`src/rtl/mem_arbiter.sv`:
```
// Memory port arbiter: shares one off-chip line port between the I-cache
// (line reads only) and the write-back D-cache (line reads and write-backs).
// One transaction is in flight at a time. The memory strobes are registered,
// and the completion is returned only to the cache that holds the grant.
module mem_arbiter #(
    parameter int ADDR_W = 28,
    parameter int LINE_W = 128,
    parameter int D_PRIO = 0
) (
    input  logic              clk,
    input  logic              proc_reset_n,
    input  logic              i_mem_read,
    input  logic [ADDR_W-1:0] i_mem_addr,
    output logic [LINE_W-1:0] i_mem_rdata,
    output logic              i_mem_ready,
    input  logic              d_mem_read,
    input  logic              d_mem_write,
    input  logic [ADDR_W-1:0] d_mem_addr,
    input  logic [LINE_W-1:0] d_mem_wdata,
    output logic [LINE_W-1:0] d_mem_rdata,
    output logic              d_mem_ready,
    output logic              mem_read,
    output logic              mem_write,
    output logic [ADDR_W-1:0] mem_addr,
    output logic [LINE_W-1:0] mem_wdata,
    input  logic [LINE_W-1:0] mem_rdata,
    input  logic              mem_ready,
    output logic              busy,
    output logic              grant_d
);

    typedef enum logic [1:0] {
        IDLE    = 2'd0,
        SERVE_I = 2'd1,
        SERVE_D = 2'd2
    } state_t;

    state_t              state;
    state_t              state_next;
    logic                last_d;
    logic                last_d_next;
    logic                mem_read_next;
    logic                mem_write_next;
    logic [ADDR_W-1:0]   mem_addr_next;
    logic [LINE_W-1:0]   mem_wdata_next;
    logic                d_req;
    logic                d_wins;

    // The D-cache wants the port for either a line read or a write-back.
    // On a tie it wins under fixed priority, or when the I-cache had the
    // previous grant. last_d resets to 0, so D wins the first tie.
    assign d_req  = d_mem_read | d_mem_write;
    assign d_wins = d_req & (~i_mem_read | (D_PRIO != 0) | ~last_d);

    // State register and registered memory-side strobes, address and data
    always_ff @(posedge clk) begin
        if (!proc_reset_n) begin
            state     <= IDLE;
            last_d    <= 1'b0;
            mem_read  <= 1'b0;
            mem_write <= 1'b0;
            mem_addr  <= '0;
            mem_wdata <= '0;
        end else begin
            state     <= state_next;
            last_d    <= last_d_next;
            mem_read  <= mem_read_next;
            mem_write <= mem_write_next;
            mem_addr  <= mem_addr_next;
            mem_wdata <= mem_wdata_next;
        end
    end

    // Next-state logic: grant from IDLE and latch the winner's request.
    // Hold everything while serving. Drop the strobes on memory completion.
    always_comb begin
        state_next     = state;
        last_d_next    = last_d;
        mem_read_next  = mem_read;
        mem_write_next = mem_write;
        mem_addr_next  = mem_addr;
        mem_wdata_next = mem_wdata;
        case (state)
            IDLE: begin
                if (d_wins) begin
                    state_next     = SERVE_D;
                    last_d_next    = 1'b1;
                    mem_addr_next  = d_mem_addr;
                    mem_write_next = d_mem_write;
                    mem_read_next  = d_mem_read & ~d_mem_write;
                    mem_wdata_next = d_mem_wdata;
                end else if (i_mem_read) begin
                    state_next     = SERVE_I;
                    last_d_next    = 1'b0;
                    mem_addr_next  = i_mem_addr;
                    mem_read_next  = 1'b1;
                    mem_write_next = 1'b0;
                end else begin
                    mem_read_next  = 1'b0;
                    mem_write_next = 1'b0;
                end
            end
            SERVE_I, SERVE_D: begin
                if (mem_ready) begin
                    state_next     = IDLE;
                    mem_read_next  = 1'b0;
                    mem_write_next = 1'b0;
                end
            end
            default: begin
                state_next     = IDLE;
                mem_read_next  = 1'b0;
                mem_write_next = 1'b0;
            end
        endcase
    end

    // Status flags. Both read-data buses carry the memory data as-is, and
    // only the granted ready qualifies it. The ready is also gated by reset,
    // so an abandoned transaction never completes.
    assign busy        = (state != IDLE);
    assign grant_d     = (state == SERVE_D);
    assign i_mem_ready = (state == SERVE_I) & mem_ready & proc_reset_n;
    assign d_mem_ready = (state == SERVE_D) & mem_ready & proc_reset_n;
    assign i_mem_rdata = mem_rdata;
    assign d_mem_rdata = mem_rdata;

endmodule

```
`config.mk`:
```
export PLATFORM = asap7
export DESIGN_NAME = mem_arbiter
export DESIGN_NICKNAME = d
export VERILOG_FILES = /design/src/rtl/mem_arbiter.sv
export SDC_FILE = /design/constraint.sdc
export NUM_CORES = 1
export LEC_CHECK = 0
export ABC_AREA = 0
export BUFFER_PORTS_ARGS = -buffer_cell BUFx2_ASAP7_75t_R
export CAP_MARGIN = 20
export CORE_AREA = 1.5 1.5 23.7 23.9
export CORNER = BC
export DETAILED_ROUTE_END_ITERATION = 8
export DIE_AREA = 0 0 25.2 25.4
export PLACE_DENSITY = 0.51
export SLEW_MARGIN = 20
export SYNTH_ARGS = -nofsm -noshare
export SYNTH_HDL_FRONTEND = slang
export SYNTH_SLANG_ARGS = --single-unit
```
`constraint.sdc`:
```
# times in ps, capacitances in fF
create_clock -name clk -period 210 [get_ports clk]
set_input_delay 42 -clock clk [delete_from_list [all_inputs] [get_ports clk]]
set_output_delay 42 -clock clk [all_outputs]
set_load 0.5 [all_outputs]
```
==> run_summary.xml, run 1 <==
<?xml version="1.0" encoding="UTF-8"?>
<metrics>
  <group name="layout">
    <metric name="most-common-layout-cells" unit="">350 x BUFx2, 163 x INVx1, 161 x DFFHQNx1, 132 x OA211x2, 128 x OR2x2</metric>
    <metric name="areaGrowthSynthToFinish" unit="%">17.9</metric>
    <metric name="utilization" unit="%">28.3</metric>
    <metric name="post_route_cells_drive_above_1_share" unit="%">68.6</metric>
    <metric name="fin_nets" unit="">1454</metric>
    <metric name="multi_input_comb_area" unit="um^2">39.5</metric>
    <metric name="final_cell_count_no_fill" unit="">1312</metric>
    <metric name="layout.cells.most_common" unit="">BUFx2</metric>
    <metric name="nFillCells" unit="">2197</metric>
    <metric name="combined_flip_flop_and_latch_cell_area" unit="um^2">46.9</metric>
    <metric name="antenna-diode-count" unit="">0</metric>
  </group>
  <group name="drt">
    <metric name="m2Wirelength" unit="mm">1.26</metric>
    <metric name="drt-wirelength-per-cell" unit="um">2.64</metric>
    <metric name="wl_m4" unit="um">566</metric>
    <metric name="drtIter0Drc" unit="">129</metric>
    <metric name="detail_route.vias_per_cell" unit="">6.52</metric>
    <metric name="remaining_drc_errors" unit="">0</metric>
    <metric name="routed_wirelength" unit="mm">3.47</metric>
    <metric name="detailed_route_via_count" unit="">8559</metric>
    <metric name="drt_pass1_iterations" unit="">4</metric>
    <metric name="route.m3.wl" unit="mm">1.11</metric>
    <metric name="drtAntennaViolNets" unit="">0</metric>
  </group>
  <group name="synthesis">
    <metric name="synth-warning-count" unit="">1</metric>
    <metric name="synthesis.nets" unit="">1353</metric>
    <metric name="synthesis.instances" unit="">1035</metric>
    <metric name="synth_seq_cells" unit="">161</metric>
    <metric name="synth_area_per_cell" unit="um^2">0.114</metric>
    <metric name="seq_area_frac_synth" unit="%">39.9</metric>
    <metric name="synthesis.area" unit="um^2">118</metric>
    <metric name="post_synth_num_cell_types" unit="">17</metric>
  </group>
  <group name="worst_setup_path">
    <metric name="timing.reg2reg.setup_slack" unit="ps">4</metric>
    <metric name="critical-path-max-stage-delay" unit="ps">38</metric>
    <metric name="crit_buf_inv" unit="">3</metric>
    <metric name="timing.critical_path.max_delay_family" unit="">flip-flops</metric>
    <metric name="timing.rr.start" unit="">state[0]$_SDFFE_PN0P_</metric>
    <metric name="crit_path_start" unit="">state[1]$_SDFFE_PN0P_</metric>
    <metric name="r2r.worst_path.cells" unit="">8</metric>
    <metric name="crit_fanout" unit="">3</metric>
    <metric name="critical_path_arrival" unit="ps">172</metric>
    <metric name="end_kind" unit="">output port</metric>
    <metric name="critical_path.slowest_cell" unit="">DFFHQNx1</metric>
    <metric name="cell_breakdown_of_the_critical_path" unit="">BUFx3 &gt; INVx2 &gt; AND2x4 &gt; AND3x1 &gt; BUFx3</metric>
    <metric name="cp-start-kind" unit="">flop</metric>
    <metric name="most_frequent_cell_on_critical_path" unit="">BUFx3</metric>
    <metric name="worst_ep_required_time" unit="ps">168</metric>
    <metric name="regToRegEndpoint" unit="">mem_wdata[113]$_SDFFE_PN0P_</metric>
    <metric name="worstSetupPathType" unit="">flop to output port</metric>
  </group>
  <group name="sta">
    <metric name="setup_viol" unit="">2</metric>
    <metric name="hold_viol_final" unit="">0</metric>
    <metric name="final.min_clock_period" unit="ps">214</metric>
    <metric name="max_slew.worst_pin.slew" unit="ps">73.8</metric>
    <metric name="rsz0062_at_grt" unit="">true</metric>
    <metric name="whs" unit="ps">6.21</metric>
    <metric name="fin_crit_sh" unit="%">102</metric>
    <metric name="setup_slack" unit="ps">-3.78</metric>
    <metric name="timing.max_slew.rel_slack" unit="%">76.9</metric>
    <metric name="achievable_clock_frequency" unit="MHz">4680</metric>
    <metric name="slew_viol_final" unit="">0</metric>
    <metric name="finalClockSkew" unit="ps">6.80</metric>
  </group>
  <group name="floorplan">
    <metric name="die_height" unit="um">25.4</metric>
    <metric name="fp.dieW" unit="um">25.2</metric>
    <metric name="die_area" unit="um^2">640</metric>
    <metric name="std_cell_rows" unit="">82</metric>
    <metric name="core_ar" unit="um^2">490</metric>
    <metric name="io-pin-count" unit="">736</metric>
    <metric name="initial_core_util" unit="%">24.0</metric>
  </group>
  <group name="global_route">
    <metric name="overflow" unit="">0</metric>
    <metric name="via_count_of_the_first_global_routing_pass" unit="">7893</metric>
    <metric name="track_usage" unit="%">6.33</metric>
    <metric name="grt_pass1_wl" unit="mm">4.87</metric>
    <metric name="grt_max_degree" unit="">50</metric>
  </group>
  <group name="clocking">
    <metric name="tritoncts_clock_tree" unit="">built</metric>
    <metric name="clkSlewWorstSetupHoldPaths" unit="ps">11</metric>
    <metric name="max-clock-path-buffers" unit="">2</metric>
    <metric name="clock_tree.root_cell" unit="">BUFx8</metric>
    <metric name="insertion_delay" unit="ps">62</metric>
    <metric name="tritoncts.num_buffers" unit="">17</metric>
    <metric name="cts.sinks" unit="">161</metric>
    <metric name="h-tree-depth" unit="">4</metric>
  </group>
  <group name="place">
    <metric name="gp_routability_congestion" unit="">0.540</metric>
    <metric name="number_of_cells_after_detailed_placement" unit="">1268</metric>
    <metric name="place_hpwl" unit="mm">2.61</metric>
    <metric name="pre_cts_ws" unit="ps">4.35</metric>
    <metric name="place.port_buffers" unit="">351</metric>
  </group>
  <group name="pwr">
    <metric name="power_density_normalized_to_cell_area" unit="nW/um^2">30800</metric>
    <metric name="vdd.ir_drop.worst" unit="V">0.00879</metric>
    <metric name="p_leak" unit="nW">90.8</metric>
  </group>
  <group name="worst_hold_path">
    <metric name="hold_path_startpoint" unit="">d_mem_addr[9]</metric>
    <metric name="min_delay_endpoint" unit="">mem_addr[9]$_SDFFE_PN0P_</metric>
    <metric name="min_delay_path_depth" unit="">3</metric>
    <metric name="min-delay-path-class" unit="">input pin to flop</metric>
  </group>
  <group name="run">
    <metric name="drv_cap" unit="">0</metric>
  </group>
  <group name="outcome">
    <metric name="outcome" unit="">finished with violations</metric>
    <metric name="violations" unit="">negative setup slack</metric>
  </group>
</metrics>
[state kept, by name, summed over array words and instances, names as in the netlist]
signal,flops
last_d,1
state,2
mem_wdata,128
mem_write,1
mem_read,1
mem_addr,28
[synth_stat cells]
library cell / instances / area share (%)
AND2x4: 1 / 0.12
AO221x2: 1 / 0.14
OA21x2: 62 / 5.4
AND3x1: 3 / 0.22
NAND2x1: 1 / 0.074
BUFx12f: 1 / 0.22
INVx4: 1 / 0.074
AO21x1: 31 / 2.3
NOR2x1: 1 / 0.074
OR2x2: 128 / 9.5
AO32x1: 1 / 0.099
BUFx2: 301 / 19
OA211x2: 132 / 13
DFFHQNx1: 161 / 40
INVx1: 165 / 6.1
BUFx6f: 12 / 1.5
AND2x2: 33 / 2.5
[metal layers]
metal	track usage [%]	up-vias	part of all wire [%]
M3	8.37	610	32
M6	2.86	10	4.4
M7	0	-	0
M5	3.82	226	11
M1	-	3203	-
M4	5.87	408	16
M2	12.5	4102	36
[metrics by stage]
stage	power [mW]	TNS (ps)	area, um^2
after floorplan	2.35	0	118
after CTS	4.28	-14.0	137
final	4.27	-6.73	139
after detailed placement	2.61	0	128
after global placement	2.61	0	128
after global routing	4.42	-31.1	139
[timing repair]
| item | CTS | global route |
|---|---|---|
| hold buffers | 1 | 0 |
| endpoints found under the hold margin | 1 | 0 |
| resized for setup | 7 | 11 |
| endpoints found under the setup margin | 2 | 115 |
| cloned | 0 | 5 |
| pin swaps | 5 | 1 |
| setup buffers | 3 | 5 |
[worst min-delay path: stages]
cell and delay (ps):
BUFx2 10, AND2x2 13, OA21x2 16
[where the power goes]
group	leakage, nW	switching [mW]	internal [mW]
clock network	8.34	0.576	1.08
logic	56.6	0.464	0.664
registers	25.8	0.0495	1.44
[cell type report]
class	instances	share of cell area, %
sequential	161	33.9
multi-input combinational	394	28.5
timing repair buffer	396	22.4
clock buffer	24	5.45
inverter	166	5.29
tap	164	3.45
clock inverter	7	1.05
[cell families (layout without fill, tap and decap cells)]
logic type      count (synthesis)  after routing  synth area share [%]
compound gates                227            227                  21.0
flops                         161            161                  39.9
simple gates                  167            167                  12.5
buf+inv                       480            593                  26.6
[how the worst max path moves through the flow]
stage / to / slack [ps] / depth (start not counted)
finish: d_mem_ready / -4 / 5
global route: d_mem_ready / -13 / 5
CTS: i_mem_ready / -7 / 5
detailed placement: mem_wdata[97]$_SDFFE_PN0P_ / 4 / 6
global placement: mem_wdata[23]$_SDFFE_PN0P_ / 6 / 6
floorplan: mem_wdata[100]$_SDFFE_PN0P_ / 29 / 7
(Power assumes the default switching activity.)
==> inputs of run 2 (changes only) <==
Settings changed: ABC_CLOCK_PERIOD_IN_PS set to 210, CORE_AREA 1.5 1.5 23.7 23.9 to 1 1 23.9 24.1, DIE_AREA 0 0 25.2 25.4 to 0 0 24.9 25.1, PLACE_DENSITY 0.51 to 0.49.
==> run 2 against run 1 <==
Net effect:
- the flow still finishes with violations (negative setup slack)
- sequential share of layout area grew 0.19 points
- die area shrank 2.4%
- critical path type is now flop to flop
- critical endpoint is now mem_wdata[76]$_SDFFE_PN0P_
- setup slack lost 2.4 ps
- flip-flop and latch count is the same
- combinational power is essentially flat
==> run_summary.xml, run 2 (synthesis gave the netlist of run 1 again) <==
<?xml version="1.0" encoding="UTF-8"?>
<metrics>
  <group name="pwr">
    <metric name="fraction_of_power_consumed_by_sequential_logic" unit="%">35.2</metric>
    <metric name="p_int" unit="mW">3.14</metric>
    <metric name="p_leak" unit="nW">90.0</metric>
    <metric name="finalPower" unit="mW">4.23</metric>
    <metric name="p_sw_share" unit="%">25.7</metric>
    <metric name="p_comb_share" unit="%">26.2</metric>
    <metric name="vdd.ir_drop.worst" unit="V">0.00660</metric>
    <metric name="power_density_normalized_to_cell_area" unit="nW/um^2">30700</metric>
    <metric name="share_clk_of_total_power" unit="%">38.7</metric>
    <metric name="power_switching" unit="mW">1.09</metric>
  </group>
  <group name="clocking">
    <metric name="tritoncts.num_buffers" unit="">17</metric>
    <metric name="clkSlewWorstSetupHoldPaths" unit="ps">12</metric>
    <metric name="h-tree-depth" unit="">4</metric>
    <metric name="max-clock-path-buffers" unit="">2</metric>
    <metric name="insertion_delay" unit="ps">62</metric>
    <metric name="cts.sinks" unit="">161</metric>
    <metric name="clock_tree.root_cell" unit="">BUFx8</metric>
    <metric name="tritoncts_clock_tree" unit="">built</metric>
  </group>
  <group name="layout">
    <metric name="layout.cells.most_common" unit="">BUFx2</metric>
    <metric name="fin_nets" unit="">1450</metric>
    <metric name="largest_register_ffs" unit="">128</metric>
    <metric name="post_route_cells_drive_above_1_share" unit="%">68.5</metric>
    <metric name="design_area" unit="um^2">138</metric>
    <metric name="antenna-diode-count" unit="">0</metric>
    <metric name="top_register" unit="">mem_wdata</metric>
    <metric name="areaGrowthSynthToFinish" unit="%">17.2</metric>
    <metric name="top_regs" unit="">mem_wdata (128), mem_addr (28), state (2)</metric>
    <metric name="most-common-layout-cells" unit="">351 x BUFx2, 163 x INVx1, 161 x DFFHQNx1, 132 x OA211x2, 128 x OR2x2</metric>
  </group>
  <group name="outcome">
    <metric name="outcome" unit="">finished with violations</metric>
    <metric name="violations" unit="">negative setup slack</metric>
  </group>
  <group name="place">
    <metric name="gp_routability_congestion" unit="">0.550</metric>
    <metric name="place.port_buffers" unit="">351</metric>
    <metric name="pre_cts_ws" unit="ps">11.3</metric>
    <metric name="postPlaceCellArea" unit="um^2">129</metric>
    <metric name="place_hpwl" unit="mm">2.56</metric>
  </group>
  <group name="drt">
    <metric name="drt-wirelength-per-cell" unit="um">2.53</metric>
    <metric name="remaining_drc_errors" unit="">0</metric>
    <metric name="drt_pass1_iterations" unit="">4</metric>
    <metric name="routed_wirelength" unit="mm">3.33</metric>
    <metric name="drtIter0Drc" unit="">112</metric>
    <metric name="detail_route.vias_per_cell" unit="">6.44</metric>
    <metric name="drtAntennaViolNets" unit="">0</metric>
    <metric name="detailed_route_via_count" unit="">8473</metric>
  </group>
  <group name="sta">
    <metric name="timing.max_slew.rel_slack" unit="%">77.3</metric>
    <metric name="setup_viol" unit="">48</metric>
    <metric name="setup_slack" unit="ps">-6.20</metric>
    <metric name="max_slew.worst_pin.slew" unit="ps">72.7</metric>
    <metric name="rsz0062_at_grt" unit="">true</metric>
    <metric name="final.min_clock_period" unit="ps">216</metric>
    <metric name="hold_viol_final" unit="">0</metric>
    <metric name="slew_viol_final" unit="">0</metric>
    <metric name="fin_crit_sh" unit="%">103</metric>
    <metric name="achievable_clock_frequency" unit="MHz">4630</metric>
    <metric name="finalClockSkew" unit="ps">6.51</metric>
    <metric name="whs" unit="ps">5.87</metric>
  </group>
  <group name="floorplan">
    <metric name="fp.dieW" unit="um">24.9</metric>
    <metric name="die_height" unit="um">25.1</metric>
    <metric name="io-pin-count" unit="">736</metric>
    <metric name="core_ar" unit="um^2">524</metric>
    <metric name="die_area" unit="um^2">625</metric>
    <metric name="std_cell_rows" unit="">85</metric>
    <metric name="initial_core_util" unit="%">22.4</metric>
  </group>
  <group name="worst_setup_path">
    <metric name="critical_path_arrival" unit="ps">273</metric>
    <metric name="crit_fanout" unit="">55</metric>
    <metric name="cp-start-kind" unit="">flop</metric>
    <metric name="worstSetupPathType" unit="">flop to flop</metric>
    <metric name="end_kind" unit="">flop</metric>
    <metric name="worst_ep_required_time" unit="ps">267</metric>
  </group>
  <group name="global_route">
    <metric name="track_usage" unit="%">6.34</metric>
    <metric name="via_count_of_the_first_global_routing_pass" unit="">8039</metric>
    <metric name="grt_pass1_wl" unit="mm">4.80</metric>
    <metric name="overflow" unit="">0</metric>
    <metric name="grt_max_degree" unit="">56</metric>
  </group>
  <group name="run">
    <metric name="drv_cap" unit="">0</metric>
  </group>
  <group name="worst_hold_path">
    <metric name="min-delay-path-class" unit="">input pin to flop</metric>
  </group>
</metrics>
run 2: final cells by class:
class                           instances  area [um^2]
Timing Repair Buffer                  392         30.4
Inverter                              166         7.33
Clock buffer                           24         7.39
Sequential cell                       161         46.9
Multi-Input combinational cell        394         39.5
Fill cell                            2359          386
Clock inverter                          8         1.31
Tap cell                              170         4.96
run 2: through the flow:
| stage | std cells | utilization (%) | setup TNS [ps] |
|---|---|---|---|
| 3_3_place_gp | 1279 | 24.5 | 0 |
| 3_5_place_dp | 1279 | 24.5 | 0 |
| 4_1_cts | 1313 | 26.3 | -18.7 |
| 2_1_floorplan | 1035 | - | 0 |
| 6_report | 1315 | 26.3 | -160 |
| 5_1_grt | 1315 | 26.3 | -33.7 |
run 2: per-layer routing:
| layer | vias up | wire [um] | global-route usage, % | part of all wire [%] |
|---|---|---|---|---|
| M7 | - | 0 | 0 | 0 |
| M1 | 3196 | - | - | - |
| M5 | 192 | 280 | 3.15 | 8.4 |
| M3 | 611 | 1160 | 9.22 | 35 |
| M4 | 428 | 556 | 5.45 | 17 |
| M6 | 0 | 122 | 2.43 | 3.7 |
| M2 | 4046 | 1220 | 12.8 | 37 |
run 2: power groups by stage:
stage	registers [mW]	clock network [mW]	logic [mW]
final	1.49	1.63	1.11
after global routing	1.49	1.71	1.17
after CTS	1.49	1.68	1.12
after detailed placement	1.52	0	1.11
after global placement	1.52	0	1.11
after floorplan	1.52	0	0.836
run 2: final timing paths:
kind / end / start / slack (ps) / cells past startpoint
min reg2reg: mem_wdata[113]$_SDFFE_PN0P_ / mem_wdata[113]$_SDFFE_PN0P_ / 52 / 2
max: mem_wdata[76]$_SDFFE_PN0P_ / state[1]$_SDFFE_PN0P_ / -6 / 7
max reg2reg: mem_wdata[76]$_SDFFE_PN0P_ / state[1]$_SDFFE_PN0P_ / -6 / 7
min: mem_addr[1]$_SDFFE_PN0P_ / d_mem_addr[1] / 6 / 3
run 2: timing repair:
action / 4_1_cts / 5_1_grt
gates resized for setup: 6 / 0
setup buffers: 1 / 2
endpoints found under the setup margin: 2 / 28
hold buffers: 1 / 0
pin swaps: 2 / 1
hold endpoints to repair: 1 / 0
run 2: critical path, stage by stage (launching register included):
cell and delay, ps:
DFFHQNx1 40, BUFx3 15, AND2x4 16, INVx4 6, AO221x2 34, BUFx24 25
OR2x2 28, OA211x2 25
==> inputs of run 3 (changes only) <==
Settings changed: CAP_MARGIN 20 to unset, GPL_TIMING_DRIVEN set to 0.
==> run 3 against run 2 <==
Net effect:
- the flow still finishes with violations (negative setup slack)
- worst hold slack better by 0.10 ps
- wire length rose by 29%
- cell count is 40% higher
- sequential share of layout area down 7.1 points
- via count is 29% higher
- flip-flop and latch count stayed put
- non-clock buffer count up 531
- critical path type is now flop to output port
- largest cell class is now non-clock buffers
==> run_summary.xml, run 3 (synthesis gave the netlist of run 1 again) <==
<?xml version="1.0" encoding="UTF-8"?>
<metrics>
  <group name="sta">
    <metric name="slew_viol_final" unit="">0</metric>
    <metric name="timing.max_slew.rel_slack" unit="%">76.4</metric>
    <metric name="max_slew.worst_pin.slew" unit="ps">75.5</metric>
    <metric name="hold_viol_final" unit="">0</metric>
    <metric name="setup_slack" unit="ps">-0.475</metric>
    <metric name="achievable_clock_frequency" unit="MHz">4750</metric>
    <metric name="rsz0062_at_grt" unit="">true</metric>
    <metric name="setup_viol" unit="">1</metric>
    <metric name="finalClockSkew" unit="ps">5.83</metric>
    <metric name="whs" unit="ps">5.97</metric>
    <metric name="fin_crit_sh" unit="%">100</metric>
    <metric name="final.min_clock_period" unit="ps">210</metric>
  </group>
  <group name="layout">
    <metric name="post_route_cells_drive_above_1_share" unit="%">78.3</metric>
    <metric name="nFillCells" unit="">2629</metric>
    <metric name="largest_register_ffs" unit="">128</metric>
    <metric name="antenna-diode-count" unit="">0</metric>
    <metric name="top_regs" unit="">mem_wdata (128), mem_addr (28), state (2)</metric>
    <metric name="fin_nets" unit="">1981</metric>
    <metric name="most-common-layout-cells" unit="">906 x BUFx2, 165 x INVx1, 161 x DFFHQNx1, 132 x OA211x2, 128 x OR2x2</metric>
    <metric name="utilization" unit="%">33.3</metric>
    <metric name="areaGrowthSynthToFinish" unit="%">48.3</metric>
    <metric name="layout.cells.most_common" unit="">BUFx2</metric>
    <metric name="final_cell_count_no_fill" unit="">1845</metric>
    <metric name="top_register" unit="">mem_wdata</metric>
  </group>
  <group name="place">
    <metric name="pre_cts_ws" unit="ps">-11.2</metric>
    <metric name="gp_routability_congestion" unit="">0.591</metric>
    <metric name="place_hpwl" unit="mm">3.57</metric>
    <metric name="number_of_cells_after_detailed_placement" unit="">1811</metric>
    <metric name="place.port_buffers" unit="">606</metric>
  </group>
  <group name="worst_setup_path">
    <metric name="crit_fanout" unit="">3</metric>
    <metric name="timing.reg2reg.setup_slack" unit="ps">4</metric>
    <metric name="timing.rr.start" unit="">state[0]$_SDFFE_PN0P_</metric>
    <metric name="r2r.worst_path.cells" unit="">8</metric>
    <metric name="regToRegEndpoint" unit="">mem_wdata[41]$_SDFFE_PN0P_</metric>
    <metric name="worst_ep_required_time" unit="ps">168</metric>
    <metric name="cp-start-kind" unit="">flop</metric>
    <metric name="critical_path_arrival" unit="ps">168</metric>
    <metric name="end_kind" unit="">output port</metric>
    <metric name="worstSetupPathType" unit="">flop to output port</metric>
  </group>
  <group name="global_route">
    <metric name="grt_max_degree" unit="">20</metric>
    <metric name="track_usage" unit="%">8.09</metric>
    <metric name="grt_pass1_wl" unit="mm">6.10</metric>
    <metric name="via_count_of_the_first_global_routing_pass" unit="">10393</metric>
    <metric name="overflow" unit="">0</metric>
  </group>
  <group name="drt">
    <metric name="detailed_route_via_count" unit="">10962</metric>
    <metric name="drtIter0Drc" unit="">111</metric>
    <metric name="routed_wirelength" unit="mm">4.30</metric>
    <metric name="drtAntennaViolNets" unit="">0</metric>
    <metric name="drt_pass1_iterations" unit="">3</metric>
    <metric name="drt-wirelength-per-cell" unit="um">2.33</metric>
    <metric name="detail_route.vias_per_cell" unit="">5.94</metric>
    <metric name="remaining_drc_errors" unit="">0</metric>
  </group>
  <group name="floorplan">
    <metric name="core_ar" unit="um^2">524</metric>
    <metric name="die_height" unit="um">25.1</metric>
    <metric name="fp.dieW" unit="um">24.9</metric>
    <metric name="std_cell_rows" unit="">85</metric>
    <metric name="io-pin-count" unit="">736</metric>
    <metric name="die_area" unit="um^2">625</metric>
    <metric name="initial_core_util" unit="%">22.4</metric>
  </group>
  <group name="clocking">
    <metric name="tritoncts_clock_tree" unit="">built</metric>
    <metric name="clkSlewWorstSetupHoldPaths" unit="ps">11</metric>
    <metric name="insertion_delay" unit="ps">63</metric>
    <metric name="tritoncts.num_buffers" unit="">17</metric>
    <metric name="cts.sinks" unit="">161</metric>
    <metric name="clock_tree.root_cell" unit="">BUFx8</metric>
    <metric name="max-clock-path-buffers" unit="">2</metric>
    <metric name="h-tree-depth" unit="">4</metric>
  </group>
  <group name="outcome">
    <metric name="outcome" unit="">finished with violations</metric>
    <metric name="violations" unit="">negative setup slack</metric>
  </group>
  <group name="pwr">
    <metric name="vdd.ir_drop.worst" unit="V">0.00767</metric>
    <metric name="finalPower" unit="mW">4.29</metric>
    <metric name="power_density_normalized_to_cell_area" unit="nW/um^2">24600</metric>
    <metric name="p_leak" unit="nW">111</metric>
  </group>
  <group name="run">
    <metric name="drv_cap" unit="">0</metric>
  </group>
  <group name="worst_hold_path">
    <metric name="min_delay_path_depth" unit="">3</metric>
    <metric name="hold_path_startpoint" unit="">d_mem_addr[21]</metric>
    <metric name="min-delay-path-class" unit="">input pin to flop</metric>
    <metric name="min_delay_endpoint" unit="">mem_addr[21]$_SDFFE_PN0P_</metric>
  </group>
</metrics>
## run 3: cell types whose count changed in the layout (fill, tap and decap cells not counted), sizes merged
cell     change
INV          +3
CKINVDC      -2
BUF        +529
## run 3: report_power, final
part	switching [mW]	internal, mW
logic	0.521	0.809
registers	0.0492	1.44
clock network	0.561	0.914
## run 3: area by class of cell
type | instances | area (um^2) | area share [%]
well taps | 170 | 4.96 | 2.84
repair buffers | 610 | 44.5 | 25.5
clock inverters | 9 | 0.831 | 0.477
inverters | 166 | 7.30 | 4.19
multi-input cells | 394 | 39.4 | 22.6
plain buffers | 313 | 23.9 | 13.7
clock buffers | 22 | 6.49 | 3.72
flip-flops and latches | 161 | 46.9 | 26.9
## run 3: repair_timing
action,in CTS,in global routing
resized for setup,1,1
setup endpoints to repair,2,2
hold endpoints to repair,0,1
setup buffers,1,2
pin swaps,2,0
hold buffers,0,1
cloned,0,0
## run 3: routing by layer
metal | vias to the layer above | routed length [um] | track usage, %
M6 | 0 | 0 | 0
M7 | - | 0 | 0
M1 | 4257 | - | -
M4 | 511 | 714 | 6.76
M5 | 2 | 524 | 6.21
M2 | 5161 | 1530 | 16.0
M3 | 1031 | 1530 | 12.0
## run 3: stage by stage
stage               setup TNS (ps)  area, um^2
floorplan                        0         118
global placement              -102         167
detailed placement            -104         167
CTS                          -2.74         174
global route                 -58.0         174
finish                      -0.475         174
## run 3: how the worst max path moves through the flow
stage	to	from	slack, ps
CTS	i_mem_ready	state[0]$_SDFFE_PN0P_	-3
global route	i_mem_ready	state[0]$_SDFFE_PN0P_	-7
floorplan	mem_wdata[100]$_SDFFE_PN0P_	state[0]$_SDFFE_PN0P_	29
global placement	i_mem_ready	proc_reset_n	-11
finish	i_mem_ready	state[1]$_SDFFE_PN0P_	-0.5
detailed placement	i_mem_ready	proc_reset_n	-11
## run 3: critical path, stage by stage (launching register included)
cell and delay (ps):
DFFHQNx1 40, BUFx3 17, AND2x2 17, AND3x1 18, BUFx3 13
